Note: the PDK is modified. The flow below ran on ASAP7 with modified .lib files, in which the cells' delays, pin capacitances and power were randomly rescaled. The results are therefore not those of the original ASAP7. The other PDK files (.lef, .gds, wire RC) are unchanged.

$ cat src/rtl/alu_dword_ctl.sv
// rtl/alu_dword_ctl.sv - sequences a 2N-bit ADD/SUB/AND/XOR through an attached N-bit ALU in two halves
module alu_dword_ctl #(
  parameter int N = 32
) (
  input  logic           clk,
  input  logic           rst_n,
  input  logic           req,
  input  logic [1:0]     op,
  input  logic [2*N-1:0] opa,
  input  logic [2*N-1:0] opb,
  output logic           busy,
  output logic           done,
  output logic [2*N-1:0] result,
  output logic           carry,
  output logic           ovf,
  output logic [N-1:0]   alu_a,
  output logic [N-1:0]   alu_b,
  output logic           alu_cin,
  output logic           alu_m,
  output logic [3:0]     alu_s,
  input  logic [N-1:0]   alu_out,
  input  logic           alu_cout,
  input  logic           alu_ovf
);

  localparam logic [1:0] OP_ADD = 2'b00;
  localparam logic [1:0] OP_SUB = 2'b01;
  localparam logic [1:0] OP_AND = 2'b10;

  localparam logic [3:0] S_SUM = 4'd9;   // a+b+cin in arithmetic mode, a^b in logic mode
  localparam logic [3:0] S_AND = 4'd14;

  typedef enum logic [1:0] {
    IDLE = 2'b00,
    LO   = 2'b01,
    HI   = 2'b10,
    DONE = 2'b11
  } state_t;

  state_t         state;
  state_t         nxt;
  logic [1:0]     op_q;
  logic [2*N-1:0] a_q;
  logic [2*N-1:0] b_q;    // already inverted for SUB so the ALU only ever adds
  logic           cin_q;  // carry from the low half into the high half
  logic           arith;

  assign arith = (op_q == OP_ADD) || (op_q == OP_SUB);
  assign busy  = (state != IDLE);
  assign done  = (state == DONE);

  // State register; reset aborts any operation in flight.
  always_ff @(posedge clk) begin
    if (!rst_n) begin
      state <= IDLE;
    end else begin
      state <= nxt;
    end
  end

  // Next state and ALU drive; the ALU sees zeros whenever no half is being computed.
  always_comb begin
    nxt     = state;
    alu_a   = '0;
    alu_b   = '0;
    alu_cin = 1'b0;
    alu_m   = 1'b0;
    alu_s   = 4'd0;
    case (state)
      IDLE: begin
        if (req) nxt = LO;
      end
      LO: begin
        nxt     = HI;
        alu_a   = a_q[N-1:0];
        alu_b   = b_q[N-1:0];
        alu_m   = arith;
        alu_s   = (op_q == OP_AND) ? S_AND : S_SUM;
        alu_cin = (op_q == OP_SUB);
      end
      HI: begin
        nxt     = DONE;
        alu_a   = a_q[2*N-1:N];
        alu_b   = b_q[2*N-1:N];
        alu_m   = arith;
        alu_s   = (op_q == OP_AND) ? S_AND : S_SUM;
        alu_cin = cin_q;
      end
      DONE: begin
        nxt = IDLE;
      end
      default: nxt = IDLE;
    endcase
  end

  // Operand latch on accept, then capture each half of the result as the ALU produces it.
  always_ff @(posedge clk) begin
    if (!rst_n) begin
      op_q   <= OP_ADD;
      a_q    <= '0;
      b_q    <= '0;
      cin_q  <= 1'b0;
      result <= '0;
      carry  <= 1'b0;
      ovf    <= 1'b0;
    end else begin
      case (state)
        IDLE: begin
          if (req) begin
            op_q <= op;
            a_q  <= opa;
            b_q  <= (op == OP_SUB) ? ~opb : opb;
          end
        end
        LO: begin
          result[N-1:0] <= alu_out;
          cin_q         <= arith & alu_cout;
        end
        HI: begin
          result[2*N-1:N] <= alu_out;
          carry           <= arith & alu_cout;
          ovf             <= arith & alu_ovf;
        end
        default: ;
      endcase
    end
  end

endmodule

$ cat config.mk
export PLATFORM = asap7
export DESIGN_NAME = alu_dword_ctl
export DESIGN_NICKNAME = d
export VERILOG_FILES = /design/src/rtl/alu_dword_ctl.sv
export SDC_FILE = /design/constraint.sdc
export NUM_CORES = 1
export LEC_CHECK = 0
export ABC_AREA = 1
export BUFFER_PORTS_ARGS = -buffer_cell BUFx4_ASAP7_75t_R
export CAP_MARGIN = 10
export CORE_MARGIN = 2
export CORE_UTILIZATION = 60
export CORNER = TC
export DETAILED_ROUTE_END_ITERATION = 8
export PLACE_DENSITY = 0.94
export SLEW_MARGIN = 10
export SYNTH_ARGS = -nofsm -noshare
export SYNTH_HDL_FRONTEND = slang
export SYNTH_SLANG_ARGS = --single-unit
export TC_NLDM_LIB_FILES = /design/modified/asap7sc7p5t_AO_RVT_TT_nldm_211120.lib /design/modified/asap7sc7p5t_INVBUF_RVT_TT_nldm_220122.lib /design/modified/asap7sc7p5t_OA_RVT_TT_nldm_211120.lib /design/modified/asap7sc7p5t_SIMPLE_RVT_TT_nldm_211120.lib /design/modified/asap7sc7p5t_SEQ_RVT_TT_nldm_220123.lib
$ cat constraint.sdc
# times in ps, capacitances in fF
create_clock -name clk -period 500 [get_ports clk]
set_input_delay 100 -clock clk [delete_from_list [all_inputs] [get_ports clk]]
set_output_delay 100 -clock clk [all_outputs]
set_load 10 [all_outputs]
$ cat asap7_excerpts/config.mk
# Excerpt of asap7/config.mk
# A value set with ?= is a default, which the design's own settings replace.
export DONT_USE_CELLS          = *x1p*_ASAP7* *xp*_ASAP7*
export DONT_USE_CELLS          += SDF* ICG*
export MIN_ROUTING_LAYER       ?= M2
export MIN_CLK_ROUTING_LAYER   ?= M4
export MAX_ROUTING_LAYER       ?= M7
$ cat asap7_excerpts/tech.lef
# Excerpt of asap7/lef/asap7_tech_1x_201209.lef
LAYER M1
  TYPE ROUTING ;
  DIRECTION VERTICAL ;
  PITCH 0.036 ;
  WIDTH 0.018 ;
END M1
LAYER M2
  TYPE ROUTING ;
  DIRECTION HORIZONTAL ;
  WIDTH 0.018 ;
  PITCH 0.045 0.036 ;
END M2
LAYER M3
  TYPE ROUTING ;
  DIRECTION VERTICAL ;
  PITCH 0.036 ;
  WIDTH 0.018 ;
END M3
LAYER M4
  TYPE ROUTING ;
  DIRECTION HORIZONTAL ;
  PITCH 0.048 ;
  WIDTH 0.024 ;
END M4
LAYER M5
  TYPE ROUTING ;
  DIRECTION VERTICAL ;
  PITCH 0.048 ;
  WIDTH 0.024 ;
END M5
LAYER M6
  TYPE ROUTING ;
  DIRECTION HORIZONTAL ;
  PITCH 0.064 ;
  WIDTH 0.032 ;
END M6
LAYER M7
  TYPE ROUTING ;
  DIRECTION VERTICAL ;
  PITCH 0.064 ;
  WIDTH 0.032 ;
  TYPE ROUTING ;
  DIRECTION VERTICAL ;
END M7
# Excerpt of asap7/lef/asap7sc7p5t_28_R_1x_220121a.lef
SITE asap7sc7p5t
  CLASS CORE ;
  SIZE 0.054 BY 0.270 ;
END asap7sc7p5t
$ cat asap7_excerpts/setRC.tcl
# Excerpt of asap7/setRC.tcl
# Resistance in kohm and capacitance in fF, per um of wire. Final timing uses extracted values instead.
set_layer_rc -layer M2 -resistance 4.62311E-02 -capacitance 1.84542E-01
set_layer_rc -layer M3 -resistance 3.63251E-02 -capacitance 1.53955E-01
set_layer_rc -layer M4 -resistance 2.03083E-02 -capacitance 1.89434E-01
set_layer_rc -layer M5 -resistance 1.93005E-02 -capacitance 1.71593E-01
set_layer_rc -layer M6 -resistance 1.18619E-02 -capacitance 1.76146E-01
set_layer_rc -layer M7 -resistance 1.25311E-02 -capacitance 1.47030E-01
set_wire_rc -signal -resistance 3.23151E-02 -capacitance 1.73323E-01
set_wire_rc -clock -resistance 5.13971E-02 -capacitance 1.44549E-01
$ cat asap7_excerpts/modified/cells.lib
/* Modified .lib (not the original ASAP7 values) */
/* Excerpt of the modified library that the flow read. It holds, for a selection of cell families,
   the type with the most instances after synthesis (run 1). It also covers part of the worst setup
   path after layout (run 1). Delay tables are given for some arcs of that path, cut to the rows and
   columns near its slews and loads. Of an arc's conditions, only those that set its delay on the
   path are kept. Further tables are examples, with their first few index points only. Units and
   nominal conditions, the same in each file, are given once. Other cells, attributes and tables are
   omitted. */
/* /design/modified/asap7sc7p5t_AO_RVT_TT_nldm_211120.lib (modified) */
library (asap7sc7p5t_AO_RVT_TT_nldm_211120) {
  delay_model : table_lookup;
  capacitive_load_unit (1,ff);
  leakage_power_unit : "1pW";
  time_unit : "1ps";
  voltage_unit : "1V";
  nom_voltage : 0.7;
  lu_table_template (delay_template_7x7_x1) {
    variable_1 : input_net_transition;
    variable_2 : total_output_net_capacitance;
  }
  cell (AOI22x1_ASAP7_75t_R) {
    area : 0.1458;
    leakage_power () {
      value : 361.501;
    }
    pin (Y) {
      direction : output;
      function : "(!A1 * !B1) + (!A1 * !B2) + (!A2 * !B1) + (!A2 * !B2)";
      max_capacitance : 46.08;
      timing () {
        related_pin : "B1";
        timing_sense : negative_unate;
        timing_type : combinational;
        when : "(!A1 * A2 * B2)";
        cell_rise (delay_template_7x7_x1) {
          index_1 ("40, 80");
          index_2 ("0.72, 1.44, 2.88");
          values ( \
            "27.0109, 31.3882, 39.5317", \
            "34.453, 40.1011, 49.776" \
          );
        }
      }
    }
    pin (A1) {
      direction : input;
      capacitance : 1.23194;
      rise_capacitance : 1.23194;
      fall_capacitance : 1.21174;
    }
    pin (A2) {
      direction : input;
      capacitance : 1.38629;
      rise_capacitance : 1.38622;
      fall_capacitance : 1.38629;
    }
    pin (B1) {
      direction : input;
      capacitance : 1.12407;
      rise_capacitance : 1.12407;
      fall_capacitance : 1.12299;
    }
    pin (B2) {
      direction : input;
      capacitance : 1.28955;
      rise_capacitance : 1.27344;
      fall_capacitance : 1.28955;
    }
  }
}
/* /design/modified/asap7sc7p5t_INVBUF_RVT_TT_nldm_220122.lib (modified) */
library (asap7sc7p5t_INVBUF_RVT_TT_nldm_211120) {
  lu_table_template (delay_template_7x7_x1) {
    variable_1 : input_net_transition;
    variable_2 : total_output_net_capacitance;
  }
  power_lut_template (power_template_7x7_x1) {
    variable_1 : input_transition_time;
    variable_2 : total_output_net_capacitance;
  }
  cell (BUFx16f_ASAP7_75t_R) {
    area : 0.32076;
    pin (Y) {
      direction : output;
      function : "A";
      max_capacitance : 737.28;
      timing () {
        related_pin : "A";
        timing_sense : positive_unate;
        timing_type : combinational;
        cell_fall (delay_template_7x7_x1) {
          index_1 ("40, 80, 160");
          index_2 ("11.52, 23.04, 46.08");
          values ( \
            "44.5473, 49.3139, 57.3557", \
            "57.5666, 62.6726, 70.9872", \
            "75.6523, 81.1577, 90.146" \
          );
        }
      }
    }
    pin (A) {
      direction : input;
      capacitance : 2.38871;
      rise_capacitance : 2.38837;
      fall_capacitance : 2.38871;
    }
  }
  cell (BUFx2_ASAP7_75t_R) {
    area : 0.0729;
    leakage_power () {
      value : 236.017;
    }
    pin (Y) {
      direction : output;
      function : "A";
      max_capacitance : 92.16;
    }
    pin (A) {
      direction : input;
      capacitance : 0.544965;
      rise_capacitance : 0.544965;
      fall_capacitance : 0.544915;
    }
  }
  cell (BUFx3_ASAP7_75t_R) {
    area : 0.08748;
    pin (Y) {
      direction : output;
      function : "A";
      max_capacitance : 92.16;
      timing () {
        related_pin : "A";
        timing_sense : positive_unate;
        timing_type : combinational;
        cell_rise (delay_template_7x7_x1) {
          index_1 ("20, 40");
          index_2 ("2.88, 5.76, 11.52");
          values ( \
            "30.968, 36.667, 47.2752", \
            "38.1738, 43.9681, 54.7101" \
          );
        }
      }
    }
    pin (A) {
      direction : input;
      capacitance : 0.642182;
      rise_capacitance : 0.642182;
      fall_capacitance : 0.642157;
    }
  }
  cell (BUFx6f_ASAP7_75t_R) {
    area : 0.1458;
    pin (Y) {
      direction : output;
      function : "A";
      max_capacitance : 184.32;
      timing () {
        related_pin : "A";
        timing_sense : positive_unate;
        timing_type : combinational;
        cell_fall (delay_template_7x7_x1) {
          index_1 ("20, 40");
          index_2 ("5.76, 11.52, 23.04");
          values ( \
            "31.9313, 37.0555, 46.175", \
            "40.2591, 45.5614, 54.7556" \
          );
        }
      }
    }
    pin (A) {
      direction : input;
      capacitance : 1.22693;
      rise_capacitance : 1.22572;
      fall_capacitance : 1.22693;
    }
  }
  cell (INVx1_ASAP7_75t_R) {
    area : 0.04374;
    leakage_power () {
      value : 101.806;
    }
    pin (Y) {
      direction : output;
      function : "!A";
      max_capacitance : 46.08;
      timing () {
        related_pin : "A";
        timing_sense : negative_unate;
        timing_type : combinational;
        cell_fall (delay_template_7x7_x1) {
          index_1 ("20, 40, 80");
          index_2 ("0.72, 1.44");
          values ( \
            "12.3294, 16.3166", \
            "16.1882, 21.7436", \
            "21.1762, 28.9358" \
          );
        }
      }
      internal_power () {
        related_pin : "A";
        rise_power (power_template_7x7_x1) {
          index_1 ("5, 10, 20");
          index_2 ("0.72, 1.44");
          values ( \
            "0.211542, 0.217077", \
            "0.202252, 0.207474", \
            "0.198995, 0.202296" \
          );
        }
      }
    }
    pin (A) {
      direction : input;
      capacitance : 0.669522;
      rise_capacitance : 0.669522;
      fall_capacitance : 0.669219;
    }
  }
}
/* /design/modified/asap7sc7p5t_OA_RVT_TT_nldm_211120.lib (modified) */
library (asap7sc7p5t_OA_RVT_TT_nldm_211120) {
  lu_table_template (delay_template_7x7_x1) {
    variable_1 : input_net_transition;
    variable_2 : total_output_net_capacitance;
  }
  cell (OAI21x1_ASAP7_75t_R) {
    area : 0.11664;
    leakage_power () {
      value : 267.562;
    }
    pin (Y) {
      direction : output;
      function : "(!A1 * !A2) + (!B)";
      max_capacitance : 46.08;
      timing () {
        related_pin : "A1";
        timing_sense : negative_unate;
        timing_type : combinational;
        cell_rise (delay_template_7x7_x1) {
          index_1 ("5, 10, 20");
          index_2 ("0.72, 1.44, 2.88");
          values ( \
            "11.8813, 15.1586, 21.6628", \
            "13.6259, 16.936, 23.4813", \
            "17.2445, 20.7264, 27.2944" \
          );
        }
      }
    }
    pin (A1) {
      direction : input;
      capacitance : 1.1124;
      rise_capacitance : 1.1124;
      fall_capacitance : 1.09705;
    }
    pin (A2) {
      direction : input;
      capacitance : 0.952497;
      rise_capacitance : 0.952497;
      fall_capacitance : 0.952422;
    }
    pin (B) {
      direction : input;
      capacitance : 1.25069;
      rise_capacitance : 1.24855;
      fall_capacitance : 1.25069;
    }
  }
}
/* /design/modified/asap7sc7p5t_SIMPLE_RVT_TT_nldm_211120.lib (modified) */
library (asap7sc7p5t_SIMPLE_RVT_TT_nldm_211120) {
  lu_table_template (delay_template_7x7_x1) {
    variable_1 : input_net_transition;
    variable_2 : total_output_net_capacitance;
  }
  power_lut_template (power_template_7x7_x1) {
    variable_1 : input_transition_time;
    variable_2 : total_output_net_capacitance;
  }
  cell (AND2x2_ASAP7_75t_R) {
    area : 0.08748;
    leakage_power () {
      value : 259.13;
    }
    pin (Y) {
      direction : output;
      function : "(A * B)";
      max_capacitance : 92.16;
      timing () {
        related_pin : "A";
        timing_sense : positive_unate;
        timing_type : combinational;
        cell_rise (delay_template_7x7_x1) {
          index_1 ("5, 10");
          index_2 ("1.44, 2.88");
          values ( \
            "27.0778, 32.0709", \
            "28.7657, 33.7438" \
          );
        }
      }
    }
    pin (A) {
      direction : input;
      capacitance : 0.45916;
      rise_capacitance : 0.45916;
      fall_capacitance : 0.446598;
    }
    pin (B) {
      direction : input;
      capacitance : 0.500006;
      rise_capacitance : 0.499724;
      fall_capacitance : 0.500006;
    }
  }
  cell (NAND2x2_ASAP7_75t_R) {
    area : 0.1458;
    leakage_power () {
      value : 271.882;
    }
    pin (Y) {
      direction : output;
      function : "(!A) + (!B)";
      max_capacitance : 92.16;
      timing () {
        related_pin : "A";
        timing_sense : negative_unate;
        timing_type : combinational;
        cell_rise (delay_template_7x7_x1) {
          index_1 ("5, 10");
          index_2 ("1.44, 2.88, 5.76");
          values ( \
            "13.1942, 17.0804, 24.3962", \
            "15.3619, 19.1951, 26.7392" \
          );
        }
      }
    }
    pin (A) {
      direction : input;
      capacitance : 2.22958;
      rise_capacitance : 2.22958;
      fall_capacitance : 2.14315;
    }
    pin (B) {
      direction : input;
      capacitance : 2.36584;
      rise_capacitance : 2.36424;
      fall_capacitance : 2.36584;
    }
  }
  cell (NOR2x1_ASAP7_75t_R) {
    area : 0.08748;
    leakage_power () {
      value : 234.7;
    }
    pin (Y) {
      direction : output;
      function : "(!A * !B)";
      max_capacitance : 46.08;
      internal_power () {
        related_pin : "B";
        rise_power (power_template_7x7_x1) {
          index_1 ("5, 10, 20");
          index_2 ("0.72, 1.44");
          values ( \
            "0.390019, 0.397662", \
            "0.377653, 0.389415", \
            "0.369163, 0.375431" \
          );
        }
      }
    }
    pin (A) {
      direction : input;
      capacitance : 1.05143;
      rise_capacitance : 1.01193;
      fall_capacitance : 1.05143;
    }
    pin (B) {
      direction : input;
      capacitance : 1.06804;
      rise_capacitance : 1.06804;
      fall_capacitance : 1.06545;
    }
  }
  cell (NOR2x2_ASAP7_75t_R) {
    area : 0.1458;
    pin (Y) {
      direction : output;
      function : "(!A * !B)";
      max_capacitance : 92.16;
      timing () {
        related_pin : "B";
        timing_sense : negative_unate;
        timing_type : combinational;
        cell_fall (delay_template_7x7_x1) {
          index_1 ("10, 20, 40");
          index_2 ("5.76, 11.52, 23.04, 46.08");
          values ( \
            "14.6854, 23.1234, 39.8512, 73.1497", \
            "17.8148, 26.1999, 42.9028, 76.2009", \
            "23.4451, 32.5807, 49.2091, 82.4524" \
          );
        }
      }
    }
    pin (A) {
      direction : input;
      capacitance : 2.02733;
      rise_capacitance : 1.95577;
      fall_capacitance : 2.02733;
    }
    pin (B) {
      direction : input;
      capacitance : 2.15337;
      rise_capacitance : 2.15337;
      fall_capacitance : 2.1457;
    }
  }
}
/* /design/modified/asap7sc7p5t_SEQ_RVT_TT_nldm_220123.lib (modified) */
library (asap7sc7p5t_SEQ_RVT_TT_nldm_220123) {
  lu_table_template (delay_template_7x7) {
    variable_1 : input_net_transition;
    variable_2 : total_output_net_capacitance;
  }
  power_lut_template (passive_power_template_7x1) {
    variable_1 : input_transition_time;
  }
  cell (DFFHQNx1_ASAP7_75t_R) {
    area : 0.2916;
    leakage_power () {
      value : 349.2;
    }
    pin (QN) {
      direction : output;
      function : "IQN";
      max_capacitance : 46.08;
      timing () {
        related_pin : "CLK";
        timing_sense : non_unate;
        timing_type : rising_edge;
        cell_rise (delay_template_7x7) {
          index_1 ("10, 20, 40, 80");
          index_2 ("1.44, 2.88");
          values ( \
            "52.9548, 60.8135", \
            "56.1819, 64.0397", \
            "61.5309, 69.3943", \
            "68.8846, 76.7529" \
          );
        }
      }
    }
    pin (CLK) {
      direction : input;
      capacitance : 0.531704;
      rise_capacitance : 0.531403;
      fall_capacitance : 0.531704;
      internal_power () {
        when : "(!D * !QN)";
        fall_power (passive_power_template_7x1) {
          index_1 ("5, 10, 20");
          values ( \
            "0.688604, 0.684486, 0.677407" \
          );
        }
      }
    }
    pin (D) {
      direction : input;
      capacitance : 0.625881;
      rise_capacitance : 0.625881;
      fall_capacitance : 0.622391;
    }
    ff (IQN,IQNN) {
      clocked_on : "CLK";
      next_state : "!D";
    }
  }
}
The following results are with the modified .lib, not the original.
# [Word-level counts from Yosys, hierarchy flattened]
# Index checks and enable logic that the tools add are counted.
[word_totals] reg_bits=199 latch_bits=0 ramBits=0 rom_bits=0 output_inout_bits=138 memories=0
[classes] addsub=0 multipliers=0 div_mod_pow=0 order_cmp=0 eq_ne=7 n_shift=0 muxes=9 bitwise_logic=3 n_reduce_logical=6
[ops] operator="one-hot mux 32 bit (2 select lines)" n=2
[ops] operator="2-to-1 mux 64 bit" n=1
[ops] operator="NOT 64 bit" n=1
[ops] operator="one-hot mux 2 bit (4 select lines)" n=1
[ops] operator="== test 2 x 1 -> 1 bit (second input constant)" n=3
[ops] operator="== test 2 bit (second input constant)" n=3
[ops] operator="logical NOT 2 bit" n=2
[ops] operator="2-to-1 mux 4 bit" n=1
[ops] operator="2-to-1 mux 3 bit" n=1
[ops] operator="AND 1 bit" n=2
[ops] operator="2-to-1 mux 2 bit" n=1
[ops] operator="inequality test 2 bit (second input constant)" n=1
[ops] operator="one-hot mux 1 bit (2 select lines)" n=1
[ops] operator="AND reduction 2 bit" n=1
[ops] operator="nonzero test 2 bit" n=1
[ops] operator="OR reduction 2 bit" n=1
[ops] operator="logical OR 1 bit" n=1
[ops] operator="2-to-1 mux 1 bit" n=1

# [Logic depth before layout (Yosys ltp)]
# Gate-level depths: netlist (run 1).
[depth] word_depth=3 mapped_depth=7

# [Worst setup path before layout (run 1)]
# Ideal clock, no wire load.
[synth_timing] path_type="flip-flop to output port" startpoint="register state[0]" endpoint="output port alu_a[10]" t_arrival_ps=297.8 setup_slack_ps=102.2 stages_incl_launch_ff=8 path_cell_list="DFFHQNx1 > BUFx3 > INVx1 > NOR2x1 > BUFx3 > BUFx3 > AOI22x1 > INVx1"
[synth_via] elab_chain_len=2
[synth_lines] element="start: declaration" line_no="40" text="state_t state;"
[synth_lines] element="start signal: assignment" line_no="57" text="state <= nxt;"
[synth_lines] element="== test 2 bit / == test 2 x 1 -> 1 bit (equally long branches)" line_no="69" text="case (state)"
[synth_lines] element="one-hot mux 32 bit (2 select lines) (*)" line_no="69"
[synth_lines] element="end: declaration" line_no="16" text="output logic [N-1:0] alu_a,"
# Mark *: on every way between the ends. The rest lies on a longest branch, timed or not.

# [Worst setup path after layout (run 1)]
[layout_timing] startpoint="register state[1]" endpoint="output port alu_b[8]"
[layout_via] elab_chain_len=2
[layout_lines] element="== test 2 bit / == test 2 x 1 -> 1 bit (equally long branches)" line_no="69"
[layout_lines] element="one-hot mux 32 bit (2 select lines) (*)" line_no="69"
[layout_lines] element="end: declaration" line_no="17" text="output logic [N-1:0] alu_b,"
# Marked as above.

# [Cells and area after synthesis (run 1), for the excerpt's cell types]
[synth_cells_by_type] cell_type="NOR2x1" n=463 total_area_um2=40.503
[synth_cells_by_type] cell_type="INVx1" n=366 total_area_um2=16.009
[synth_cells_by_type] cell_type="DFFHQNx1" n=199 total_area_um2=58.028
[synth_cells_by_type] cell_type="BUFx2" n=74 total_area_um2=5.395
[synth_cells_by_type] cell_type="OAI21x1" n=67 total_area_um2=7.815
[synth_cells_by_type] cell_type="AOI22x1" n=64 total_area_um2=9.331
[synth_cells_by_type] cell_type="BUFx3" n=34 total_area_um2=2.974
[synth_cells_by_type] cell_type="NAND2x2" n=1 total_area_um2=0.146
[synth_cells_by_type] cell_type="AND2x2" n=1 total_area_um2=0.087
[synth_cells_by_type] cell_type="types not in the excerpt (9)" n=268 total_area_um2=37.879
[synth_cells_by_type] cell_type="total" n=1537 total_area_um2=178.168

# [Cell delays on the worst setup path of the routed design (run 1)]
# Extracted parasitics: loads include the wires, and delays are computed at the effective capacitance, not at the whole load.
[layout_launch] path_type="flip-flop to output port" launch_clock_arrival_ps=125.3
[layout_path_arcs] cell_type="DFFHQNx1" arc="CLK to QN" edges="rise to rise" input_wire_delay_ps=0.0 in_slew_ps=27.9 fanout=2 load_cap_fF=2.38 arc_delay_ps=63.3 out_arrival_ps=188.6
[layout_path_arcs] cell_type="BUFx3" arc="A to Y" edges="rise to rise" input_wire_delay_ps=0.1 in_slew_ps=32.9 fanout=2 load_cap_fF=3.00 arc_delay_ps=35.7 out_arrival_ps=224.5
[layout_path_arcs] cell_type="NOR2x2" arc="B to Y" edges="rise to fall" input_wire_delay_ps=0.4 in_slew_ps=18.8 fanout=6 load_cap_fF=12.91 arc_delay_ps=27.1 out_arrival_ps=251.9
[layout_path_arcs] cell_type="BUFx16f" arc="A to Y" edges="fall to fall" input_wire_delay_ps=0.8 in_slew_ps=47.3 fanout=21 load_cap_fF=30.49 arc_delay_ps=47.4 out_arrival_ps=300.2
[layout_path_arcs] cell_type="AOI22x1" arc="B1 to Y" edges="fall to rise" input_wire_delay_ps=20.8 in_slew_ps=72.4 fanout=1 load_cap_fF=1.29 arc_delay_ps=37.3 out_arrival_ps=358.2
[layout_path_arcs] cell_type="INVx1" arc="A to Y" edges="rise to fall" input_wire_delay_ps=0.2 in_slew_ps=40.0 fanout=1 load_cap_fF=1.40 arc_delay_ps=21.4 out_arrival_ps=379.9
[layout_path_arcs] cell_type="BUFx6f" arc="A to Y" edges="fall to fall" input_wire_delay_ps=0.1 in_slew_ps=23.5 fanout=1 load_cap_fF=10.29 arc_delay_ps=36.9 out_arrival_ps=416.9
[layout_capture] t_arrival_ps=417.9 required_ps=400.0 setup_slack_ps=-17.9

The following results are with the modified .lib, not the original.
==> results.tsv, run 1 <==
metric	value	unit
ir_drop	0.00373	V
skew	9.23	ps
leakage	372	nW
outcome	finished, violations left	
worstReg2RegEnd	a_q[4]	
start_util	61.0	%
grt_usage	11.4	%
register_area	58.0	µm²
min_path_cells	3	
slowest_stage	DFFHQNx1	
min_path_type	primary input to flop	
cts_hold_buf	0	
gp_congestion	0.576	
routedWlPerCell	2.27	µm
crit_family	buffers and inverters	
grt_max_degree	76	
critPathCapture	alu_b[8]	
max_freq	1930	MHz
row_count	63	
max_slew_margin	24.1	%
cts_buffers	17	
grt_pass1_vias	12200	
cts_sinks	199	
die-area	451	µm²
antenna_left	0	
worst-path-buf-inv	4	
portBuffers	304	
wl_m2	1460	µm
critPathLaunchType	flop	
slew_viol_final	0	
dp_hpwl	3130	µm
finalCriticalPeriod	518	ps
criticalPathCategory	flop to output port	
routed_wl	4400	µm
dieHeight	21.2	µm
avgViaCountPerCell	6.75	
hold_viol_final	0	
remaining_drc_errors	0	
clk_pin_slew	28	ps
core-area	292	µm²
crit_cells	6	
syn_inst	1537	
tritoncts	built	
wl_m3	2060	µm
multi_input_area	95.8	µm²
max_cap_viol_count	0	
vias	13100	
grt_pass1_wl	6610	µm
p_per_area	7880	nW/µm²
rsz0062_at_grt	yes	
nFillCells	1248	
yosys_warnings	1	
diodes	0	
stdcell_count	1935	
synth_cell_type_count	18	
crit_path_start	state[1]	
finalWorstSetupSlack	-17.9	ps
crit_chain	BUFx3 -> NOR2x2 -> BUFx16f -> AOI22x1 -> INVx1 -> BUFx6f	
power	0.00174	W
critPathCaptureType	output port	
h-tree-depth	4	
r2r_start	state[1]	
ys_ff_latch	199	
synth.yosys.seq_area_share	32.6	%
cts_root_buf	BUFx4	
nets	1963	
violations	negative setup slack	
grt.overflow.total	0	
ff2ff_path_depth	8	
critical_path_required	400	ps
r2r_slack	83	ps
arrival	418	ps
first_pass_iters	4	
synth.avg_cell_area	0.116	µm²
drt_iter0_drc	221	
crit_fanout	21	
syn_to_final_growth	23.9	%
finalSetupViolations	39	
die_x	21.2	µm
wl_m4	586	µm
drive_above_1_share	22.0	%
min-delay-start	alu_ovf	
period_share	104	%
max_stage_delay	63	ps
syn-num-nets	1704	
dp.cells	1887	
synth.cell_area	178	µm²
clockBufferDepth	2	
ioPinCount	305	
clk_latency	125	ps
tightest_slew	243	ps
registers in the layout (all words and copies together) (netlist names):
name	flops
cin_q	1
ovf	1
result	64
carry	1
state	2
a_q	64
b_q	64
op_q	2
layer usage:
layer  up-vias  share of wire (%)  track usage, %
M5           2                6.5            4.64
M4         209                 13            5.50
M2        6809                 33            23.4
M1        5126                  -               -
M6           0                  0               0
M3         923                 47            22.3
M7           -                  0               0
through the flow:
| stage | cell area (µm²) | hold slack [ps] | util (%) | setup slack, ps | TNS (ps) |
|---|---|---|---|---|---|
| detailed placement | 208 | 68.6 | 71.3 | 53.2 | 0 |
| finish | 221 | 12.4 | 75.6 | -17.9 | -318 |
| global placement | 208 | 68.6 | 71.3 | 61.9 | 0 |
| global route | 221 | 6.76 | 75.6 | -31.1 | -1161 |
| CTS | 219 | 10.6 | 74.9 | -9.54 | -227 |
| floorplan | 178 | 69.6 | - | 102 | 0 |
synth_stat cells (all sizes together):
library cell | n | share of area, %
NOR2 | 463 | 23
AOI21 | 1 | 0.065
NOR3 | 196 | 18
OA211 | 1 | 0.065
AO21 | 64 | 3.1
BUF | 109 | 4.8
NAND2 | 2 | 0.13
AND2 | 1 | 0.049
DFFHQN | 199 | 33
OAI22 | 1 | 0.082
OA21 | 2 | 0.11
AOI22 | 64 | 5.2
INV | 367 | 9.0
OAI21 | 67 | 4.4
worst min-delay path: cells and delay by family:
family	cells	cell delay, ps
AO/OA/AOI/OAI	1	16
buffers and inverters	1	30
AND/OR/NAND/NOR	1	8
cells in the final DEF (no fill, tap or decap), types with 3 or more instances in the layout:
master and count:
NOR3x1 196, INVx3 3, NOR2x1 460, CKINVDCx5p33 3, INVx2 4, OAI21x1 67
BUFx4 254, BUFx16f 4, AOI22x1 64, INVx1 359, INVx4 6, AO21x1 64
BUFx3 19, BUFx10 18, DFFHQNx1 198, BUFx12f 6, NOR2x2 3, BUFx6f 60
cell type report:
cell class              count  area share [%]
clock buffers              17            1.53
clock inverters            15            1.37
inverters                 367            7.38
multi-input cells         862            43.4
flip-flops and latches    199            26.3
well taps                 126            1.66
repair buffers            349            18.4
worst min-delay path by stage:
stage / end / slack [ps]
floorplan: a_q[0] / 70
global route: a_q[25] / 7
finish: ovf / 12
global placement: result[6] / 69
detailed placement: result[42] / 69
CTS: a_q[60] / 11
logic make-up after synthesis:
group	synth area share, %
AO/OA/AOI/OAI	13.1
buffers and inverters	13.8
flip-flops	32.6
AND/OR/NAND/NOR	40.6
repair_timing:
action	4_1_cts	5_1_grt
cloned	7	0
hold endpoints to repair	0	0
setup buffers	7	2
gates resized for setup	68	69
setup endpoints to repair	70	68
pin swaps	2	1
power by group:
group / total, W / switching [W] / internal (W)
Clock: 0.000471 / 0.000216 / 0.000255
Combinational: 0.000620 / 0.000338 / 0.000281
Sequential: 0.000649 / 0.0000139 / 0.000635
Note: power is estimated with default switching activity, not from simulation.
==> run 2, diff against run 1 <==
--- a/config.mk
+++ b/config.mk
@@ -5,11 +5,10 @@
 export SDC_FILE = /design/constraint.sdc
 export NUM_CORES = 1
 export LEC_CHECK = 0
-export ABC_AREA = 1
 export BUFFER_PORTS_ARGS = -buffer_cell BUFx4_ASAP7_75t_R
 export CAP_MARGIN = 10
 export CORE_MARGIN = 2
-export CORE_UTILIZATION = 60
+export CORE_UTILIZATION = 59
 export CORNER = TC
 export DETAILED_ROUTE_END_ITERATION = 8
 export PLACE_DENSITY = 0.94
==> constraint.sdc (replaced) <==
# times in ps, capacitances in fF
create_clock -name clk -period 500 [get_ports clk]
set_input_delay 100 -clock clk [delete_from_list [all_inputs] [get_ports clk]]
set_output_delay 100 -clock clk [all_outputs]
set_load 1 [all_outputs]
The following results are with the modified .lib, not the original.
==> results.tsv, run 2 <==
metric	value	unit	change
outcome	finished, final reports clean		
ys.flop_type	DFFHQNx1		
tightest_slew	213	ps	-30.1 ps
grt_max_degree	87		+14%
finalCriticalPeriod	497	ps	-20.5 ps
clk_latency	124	ps	about the same
first_pass_iters	4		unchanged
yosys_warnings	1		unchanged
synth.yosys.seq_area_share	39.2	%	+6.6 points
critical_path_required	400	ps	about the same
critPathLaunchType	flop		
dieHeight	19.8	µm	-6.5%
remaining_drc_errors	0		unchanged
finalWorstSetupSlack	2.54	ps	+20.5 ps
yosysTopAreaCellShare	39.2	%	+6.6 points
core-area	247	µm²	-15%
grt_usage	11.4	%	+0.053 points
gr-usage-m4	5.95	%	+0.45 points
grt.overflow.total	0		unchanged
gr-usage-m3	21.3	%	-0.96 points
synth_cell_type_count	25		+7
arrival	397	ps	-20 ps
criticalPathCategory	flop to output port		
clk_pin_slew	31	ps	+3 ps
nFillCells	1070		-14%
final_common_cell	BUFx4		
syn_inst	1118		-27%
min_path_type	primary input to flop		
power	0.00153	W	-12%
final_cell_mix	BUFx4, INVx1, DFFHQNx1		
final_util	74.8	%	-0.75 points
ioPinCount	305		unchanged
p_per_area	8290	nW/µm²	+5.2%
nets	1532		-22%
die-area	394	µm²	-13%
avgViaCountPerCell	7.73		+14%
synthTopCellsByArea	DFFHQNx1, OA211x2, OA31x2		
diodes	0		unchanged
ys_ff_latch	199		unchanged
die_x	19.8	µm	-6.5%
leakage	303	nW	-19%
synth.cell_area	148	µm²	-17%
routed_wl	3960	µm	-9.9%
max_freq	2010	MHz	+4.1%
period_share	99.5	%	-4.1 points
ir_drop	0.00444	V	+19%
hold_viol_final	0		unchanged
busiest_layer	M2		
yosysTopAreaCell	DFFHQNx1		
vias	11500		-12%
crit_fanout	18		-14%
dp_hpwl	2730	µm	-13%
synth.avg_cell_area	0.133	µm²	+14%
max_cap_viol_count	0		unchanged
antenna_left	0		unchanged
cts_root_buf	BUFx4		
gp_congestion	0.574		-0.33%
tritoncts	built		
async_reset_ff_share	0	%	unchanged
critPathCaptureType	output port		
drt_iter0_drc	276		+25%
dp_slack	77.0	ps	+23.8 ps
max_slew_margin	33.6	%	+9.4 points
grt_pass1_vias	10500		-13%
skew	8.86	ps	-0.371 ps
synthTopCellsByCount	DFFHQNx1, INVx1, OA211x2, OA21x2, BUFx2		
h-tree-depth	4		unchanged
syn_to_final_growth	24.7	%	
finalSetupViolations	0		-100%
start_util	60.0	%	-0.98 points
row_count	58		-7.9%
drive_above_1_share	52.1	%	+30 points
slew_viol_final	0		unchanged
rsz0062_at_grt	yes		
cts_buffers	17		unchanged
routedWlPerCell	2.65	µm	+17%
syn-num-nets	1285		-25%
cts_sinks	199		unchanged
portBuffers	304		unchanged
clockBufferDepth	2		unchanged
grt_util_m2	24.4	%	+1.0 points
grt_pass1_wl	5770	µm	-13%
reg.largest.list	a_q x64, b_q x64, result x64		
-- run 2: cell families (layout without fill, tap and decap cells) --
| group | after synthesis | count (layout) | share of synthesized area (%) |
|---|---|---|---|
| AOI/OAI and AO/OA | 396 | 396 | 35.2 |
| buffers and inverters | 316 | 573 | 13.0 |
| DFF | 199 | 199 | 39.2 |
| and+or+nand+nor | 207 | 210 | 12.6 |
-- run 2: cell type report --
| cell class | instances | area (µm²) | area share [%] |
|---|---|---|---|
| flip-flops and latches | 199 | 58.1 | 31.4 |
| clock inverters | 14 | 2.96 | 1.60 |
| multi-input cells | 606 | 71.4 | 38.7 |
| well taps | 116 | 3.38 | 1.83 |
| inverters | 201 | 8.92 | 4.83 |
| clock buffers | 18 | 3.44 | 1.86 |
| repair buffers | 340 | 36.6 | 19.8 |
-- run 2: worst paths after layout --
| path | from | end | slack (ps) | cells after the start |
|---|---|---|---|---|
| setup / recovery | state[1] | alu_b[14] | 3 | 4 |
| hold reg to reg | result[53] | result[53] | 83 | 2 |
| setup reg to reg | state[1] | a_q[51] | 57 | 6 |
| hold / removal | opa[23] | a_q[23] | 22 | 2 |
-- run 2: timing repair --
item	4_1_cts	5_1_grt
resized for setup	17	7
pin swaps	3	2
setup endpoints to repair	70	70
hold endpoints to repair	0	0
cloned	5	2
hold buffers	0	0
setup buffers	3	8
-- run 2: per-layer routing --
metal	part of all wire (%)	wire [µm]
M5	6.9	274
M6	0	0
M2	32	1280
M4	17	667
M7	0	0
M3	44	1740
-- run 2: per-stage QoR --
stage	hold WS (ps)	cell area (µm²)	std cells	TNS [ps]
after global routing	15.5	185	1494	-156
after detailed placement	83.4	175	1444	0
after CTS	20.6	184	1484	0
after global placement	83.1	175	1444	0
after floorplan	81.5	148	1118	0
final	21.9	185	1494	0
-- run 2: worst max-delay path: stages, from the launching register on --
cell	delay [ps]
DFFHQNx2	81
BUFx3	45
AND2x6	45
AO22x1	50
BUFx4	40
-- run 2: power breakdown --
group          internal (W)  total, W  leakage, nW  switching, W
combinational      0.000241  0.000383          221      0.000143
sequential         0.000636  0.000661         68.3     0.0000248
clock              0.000265  0.000488         13.8      0.000223
total               0.00114   0.00153          303      0.000390
==> run 3, diff against run 2 <==
--- a/config.mk
+++ b/config.mk
@@ -5,13 +5,13 @@
 export SDC_FILE = /design/constraint.sdc
 export NUM_CORES = 1
 export LEC_CHECK = 0
-export BUFFER_PORTS_ARGS = -buffer_cell BUFx4_ASAP7_75t_R
+export BUFFER_PORTS_ARGS = -buffer_cell BUFx2_ASAP7_75t_R
 export CAP_MARGIN = 10
 export CORE_MARGIN = 2
-export CORE_UTILIZATION = 59
+export CORE_UTILIZATION = 54
 export CORNER = TC
 export DETAILED_ROUTE_END_ITERATION = 8
-export PLACE_DENSITY = 0.94
+export PLACE_DENSITY = 0.88
 export SLEW_MARGIN = 10
 export SYNTH_ARGS = -nofsm -noshare
 export SYNTH_HDL_FRONTEND = slang
==> constraint.sdc (replaced) <==
# times in ps, capacitances in fF
create_clock -name clk -period 480 [get_ports clk]
set_input_delay 96 -clock clk [delete_from_list [all_inputs] [get_ports clk]]
set_output_delay 96 -clock clk [all_outputs]
set_load 1 [all_outputs]
The following results are with the modified .lib, not the original.
==> results.tsv, run 3 (same netlist as run 2, synthesis figures left out) <==
metric	value	unit	change
finalSetupViolations	0		unchanged
grt_util_m2	22.8	%	-1.6 points
leakage	267	nW	-12%
portBuffers	304		unchanged
criticalPathCategory	flop to output port		
grt.overflow.total	0		unchanged
power	0.00156	W	+1.9%
routedWlPerCell	2.61	µm	-1.7%
dp_hpwl	2740	µm	+0.26%
diodes	0		unchanged
clk_latency	122	ps	-3 ps
die-area	423	µm²	+7.4%
core-area	267	µm²	+8.1%
max_slew_margin	34.4	%	+0.87 points
ir_drop	0.00556	V	+25%
cts_hold_buf	0		unchanged
die_x	20.6	µm	+3.6%
grt_pass1_wl	5820	µm	+0.95%
clockBufferDepth	2		unchanged
grt_max_degree	137		+57%
cts_buffers	17		unchanged
final_common_cell	BUFx2		
hold_viol_final	0		unchanged
syn_to_final_growth	19.1	%	
finalSetupTns	0	ps	unchanged
critPathLaunchType	flop		
avgViaCountPerCell	7.75		+0.25%
max_cap_viol_count	0		unchanged
cts_sinks	199		unchanged
finalWorstSetupSlack	9.67	ps	+7.13 ps
critPathCaptureType	output port		
gr-usage-m4	5.39	%	-0.55 points
final_cell_mix	BUFx2, INVx1, DFFHQNx1		
max_stage_delay	77	ps	-5 ps
antenna_left	0		unchanged
drive_above_1_share	52.5	%	+0.43 points
period_share	98.0	%	
dieHeight	20.6	µm	+3.6%
tritoncts	built		
clk_pin_slew	31	ps	about the same
gp_congestion	0.561		-2.3%
p_per_area	8840	nW/µm²	+6.6%
grt_usage	10.5	%	-0.92 points
busiest_layer	M2		
start_util	55.5	%	-4.5 points
outcome	finished, final reports clean		
h-tree-depth	4		unchanged
crit_fanout	17		-1
arrival	374	ps	-23 ps
crit_chain	INVx4 -> NAND2x2 -> BUFx12f -> OAI22x1 -> BUFx2		
reg.largest.list	a_q x64, b_q x64, result x64		
ioPinCount	305		unchanged
cts_root_buf	BUFx4		
min_path_type	primary input to flop		
routed_wl	3910	µm	-1.3%
nets	1534		+0.13%
slowest_stage	DFFHQNx2		
vias	11600		+0.65%
skew	8.10	ps	-0.764 ps
finalCriticalPeriod	470	ps	
first_pass_iters	4		unchanged
grt_pass1_vias	10400		-1.3%
gr-usage-m3	19.2	%	-2.1 points
remaining_drc_errors	0		unchanged
row_count	60		+3.4%
tightest_slew	210	ps	-2.79 ps
critical_path_required	384	ps	-16 ps
slew_viol_final	0		unchanged
drt_iter0_drc	324		+17%
max_freq	2130	MHz	
dp_slack	60.0	ps	-17.0 ps
==> run 3: path summary, 6_finish.rpt <==
path	startpoint	endpoint	slack, ps	depth (start not counted)
setup / recovery	state[1]	alu_a[31]	10	5
hold / removal	opa[12]	a_q[12]	9	2
setup reg to reg	state[1]	b_q[2]	78	5
hold reg to reg	result[0]	result[0]	83	2
==> run 3: metal layers <==
| layer | routed length [µm] | up-vias | part of all wire (%) |
|---|---|---|---|
| M1 | - | 4345 | - |
| M2 | 1340 | 6133 | 34 |
| M3 | 1730 | 938 | 44 |
| M4 | 576 | 204 | 15 |
| M5 | 261 | 0 | 6.7 |
| M6 | 0 | 0 | 0 |
| M7 | 0 | - | 0 |
==> run 3: report_power, final <==
group | switching (W) | total (W) | internal, W
sequential | 0.0000248 | 0.000688 | 0.000663
clock | 0.000237 | 0.000520 | 0.000283
combinational | 0.000150 | 0.000352 | 0.000203
==> run 3: metrics by stage <==
| step | utilization [%] | hold WS (ps) | cell area, µm² | cells |
|---|---|---|---|---|
| floorplan | - | 81.5 | 148 | 1118 |
| detailed placement | 62.4 | 83.3 | 166 | 1450 |
| global placement | 62.4 | 83.1 | 166 | 1450 |
| global route | 66.1 | 1.28 | 176 | 1500 |
| CTS | 65.7 | 6.97 | 175 | 1493 |
| finish | 66.1 | 9.33 | 176 | 1500 |
==> run 3: repair_timing <==
| action | 4_1_cts | 5_1_grt |
|---|---|---|
| cloned | 5 | 2 |
| gates resized for setup | 10 | 8 |
| setup endpoints to repair | 70 | 70 |
| setup buffers | 6 | 6 |
| pin swaps | 4 | 4 |
==> run 3: critical path, delay by kind of cell, from the launching register on <==
family | cells | cell delay (ps)
buffers and inverters | 3 | 101
DFF | 1 | 77
and+or+nand+nor | 1 | 36
AOI/OAI and AO/OA | 1 | 25
==> run 3: cell type report <==
cell class	count	area, µm²
clock inverters	14	3.89
multi-input cells	607	71.6
fillers	1287	90.4
well taps	120	3.50
repair buffers	341	27.0
clock buffers	18	3.48
inverters	201	8.92
flip-flops and latches	199	58.1
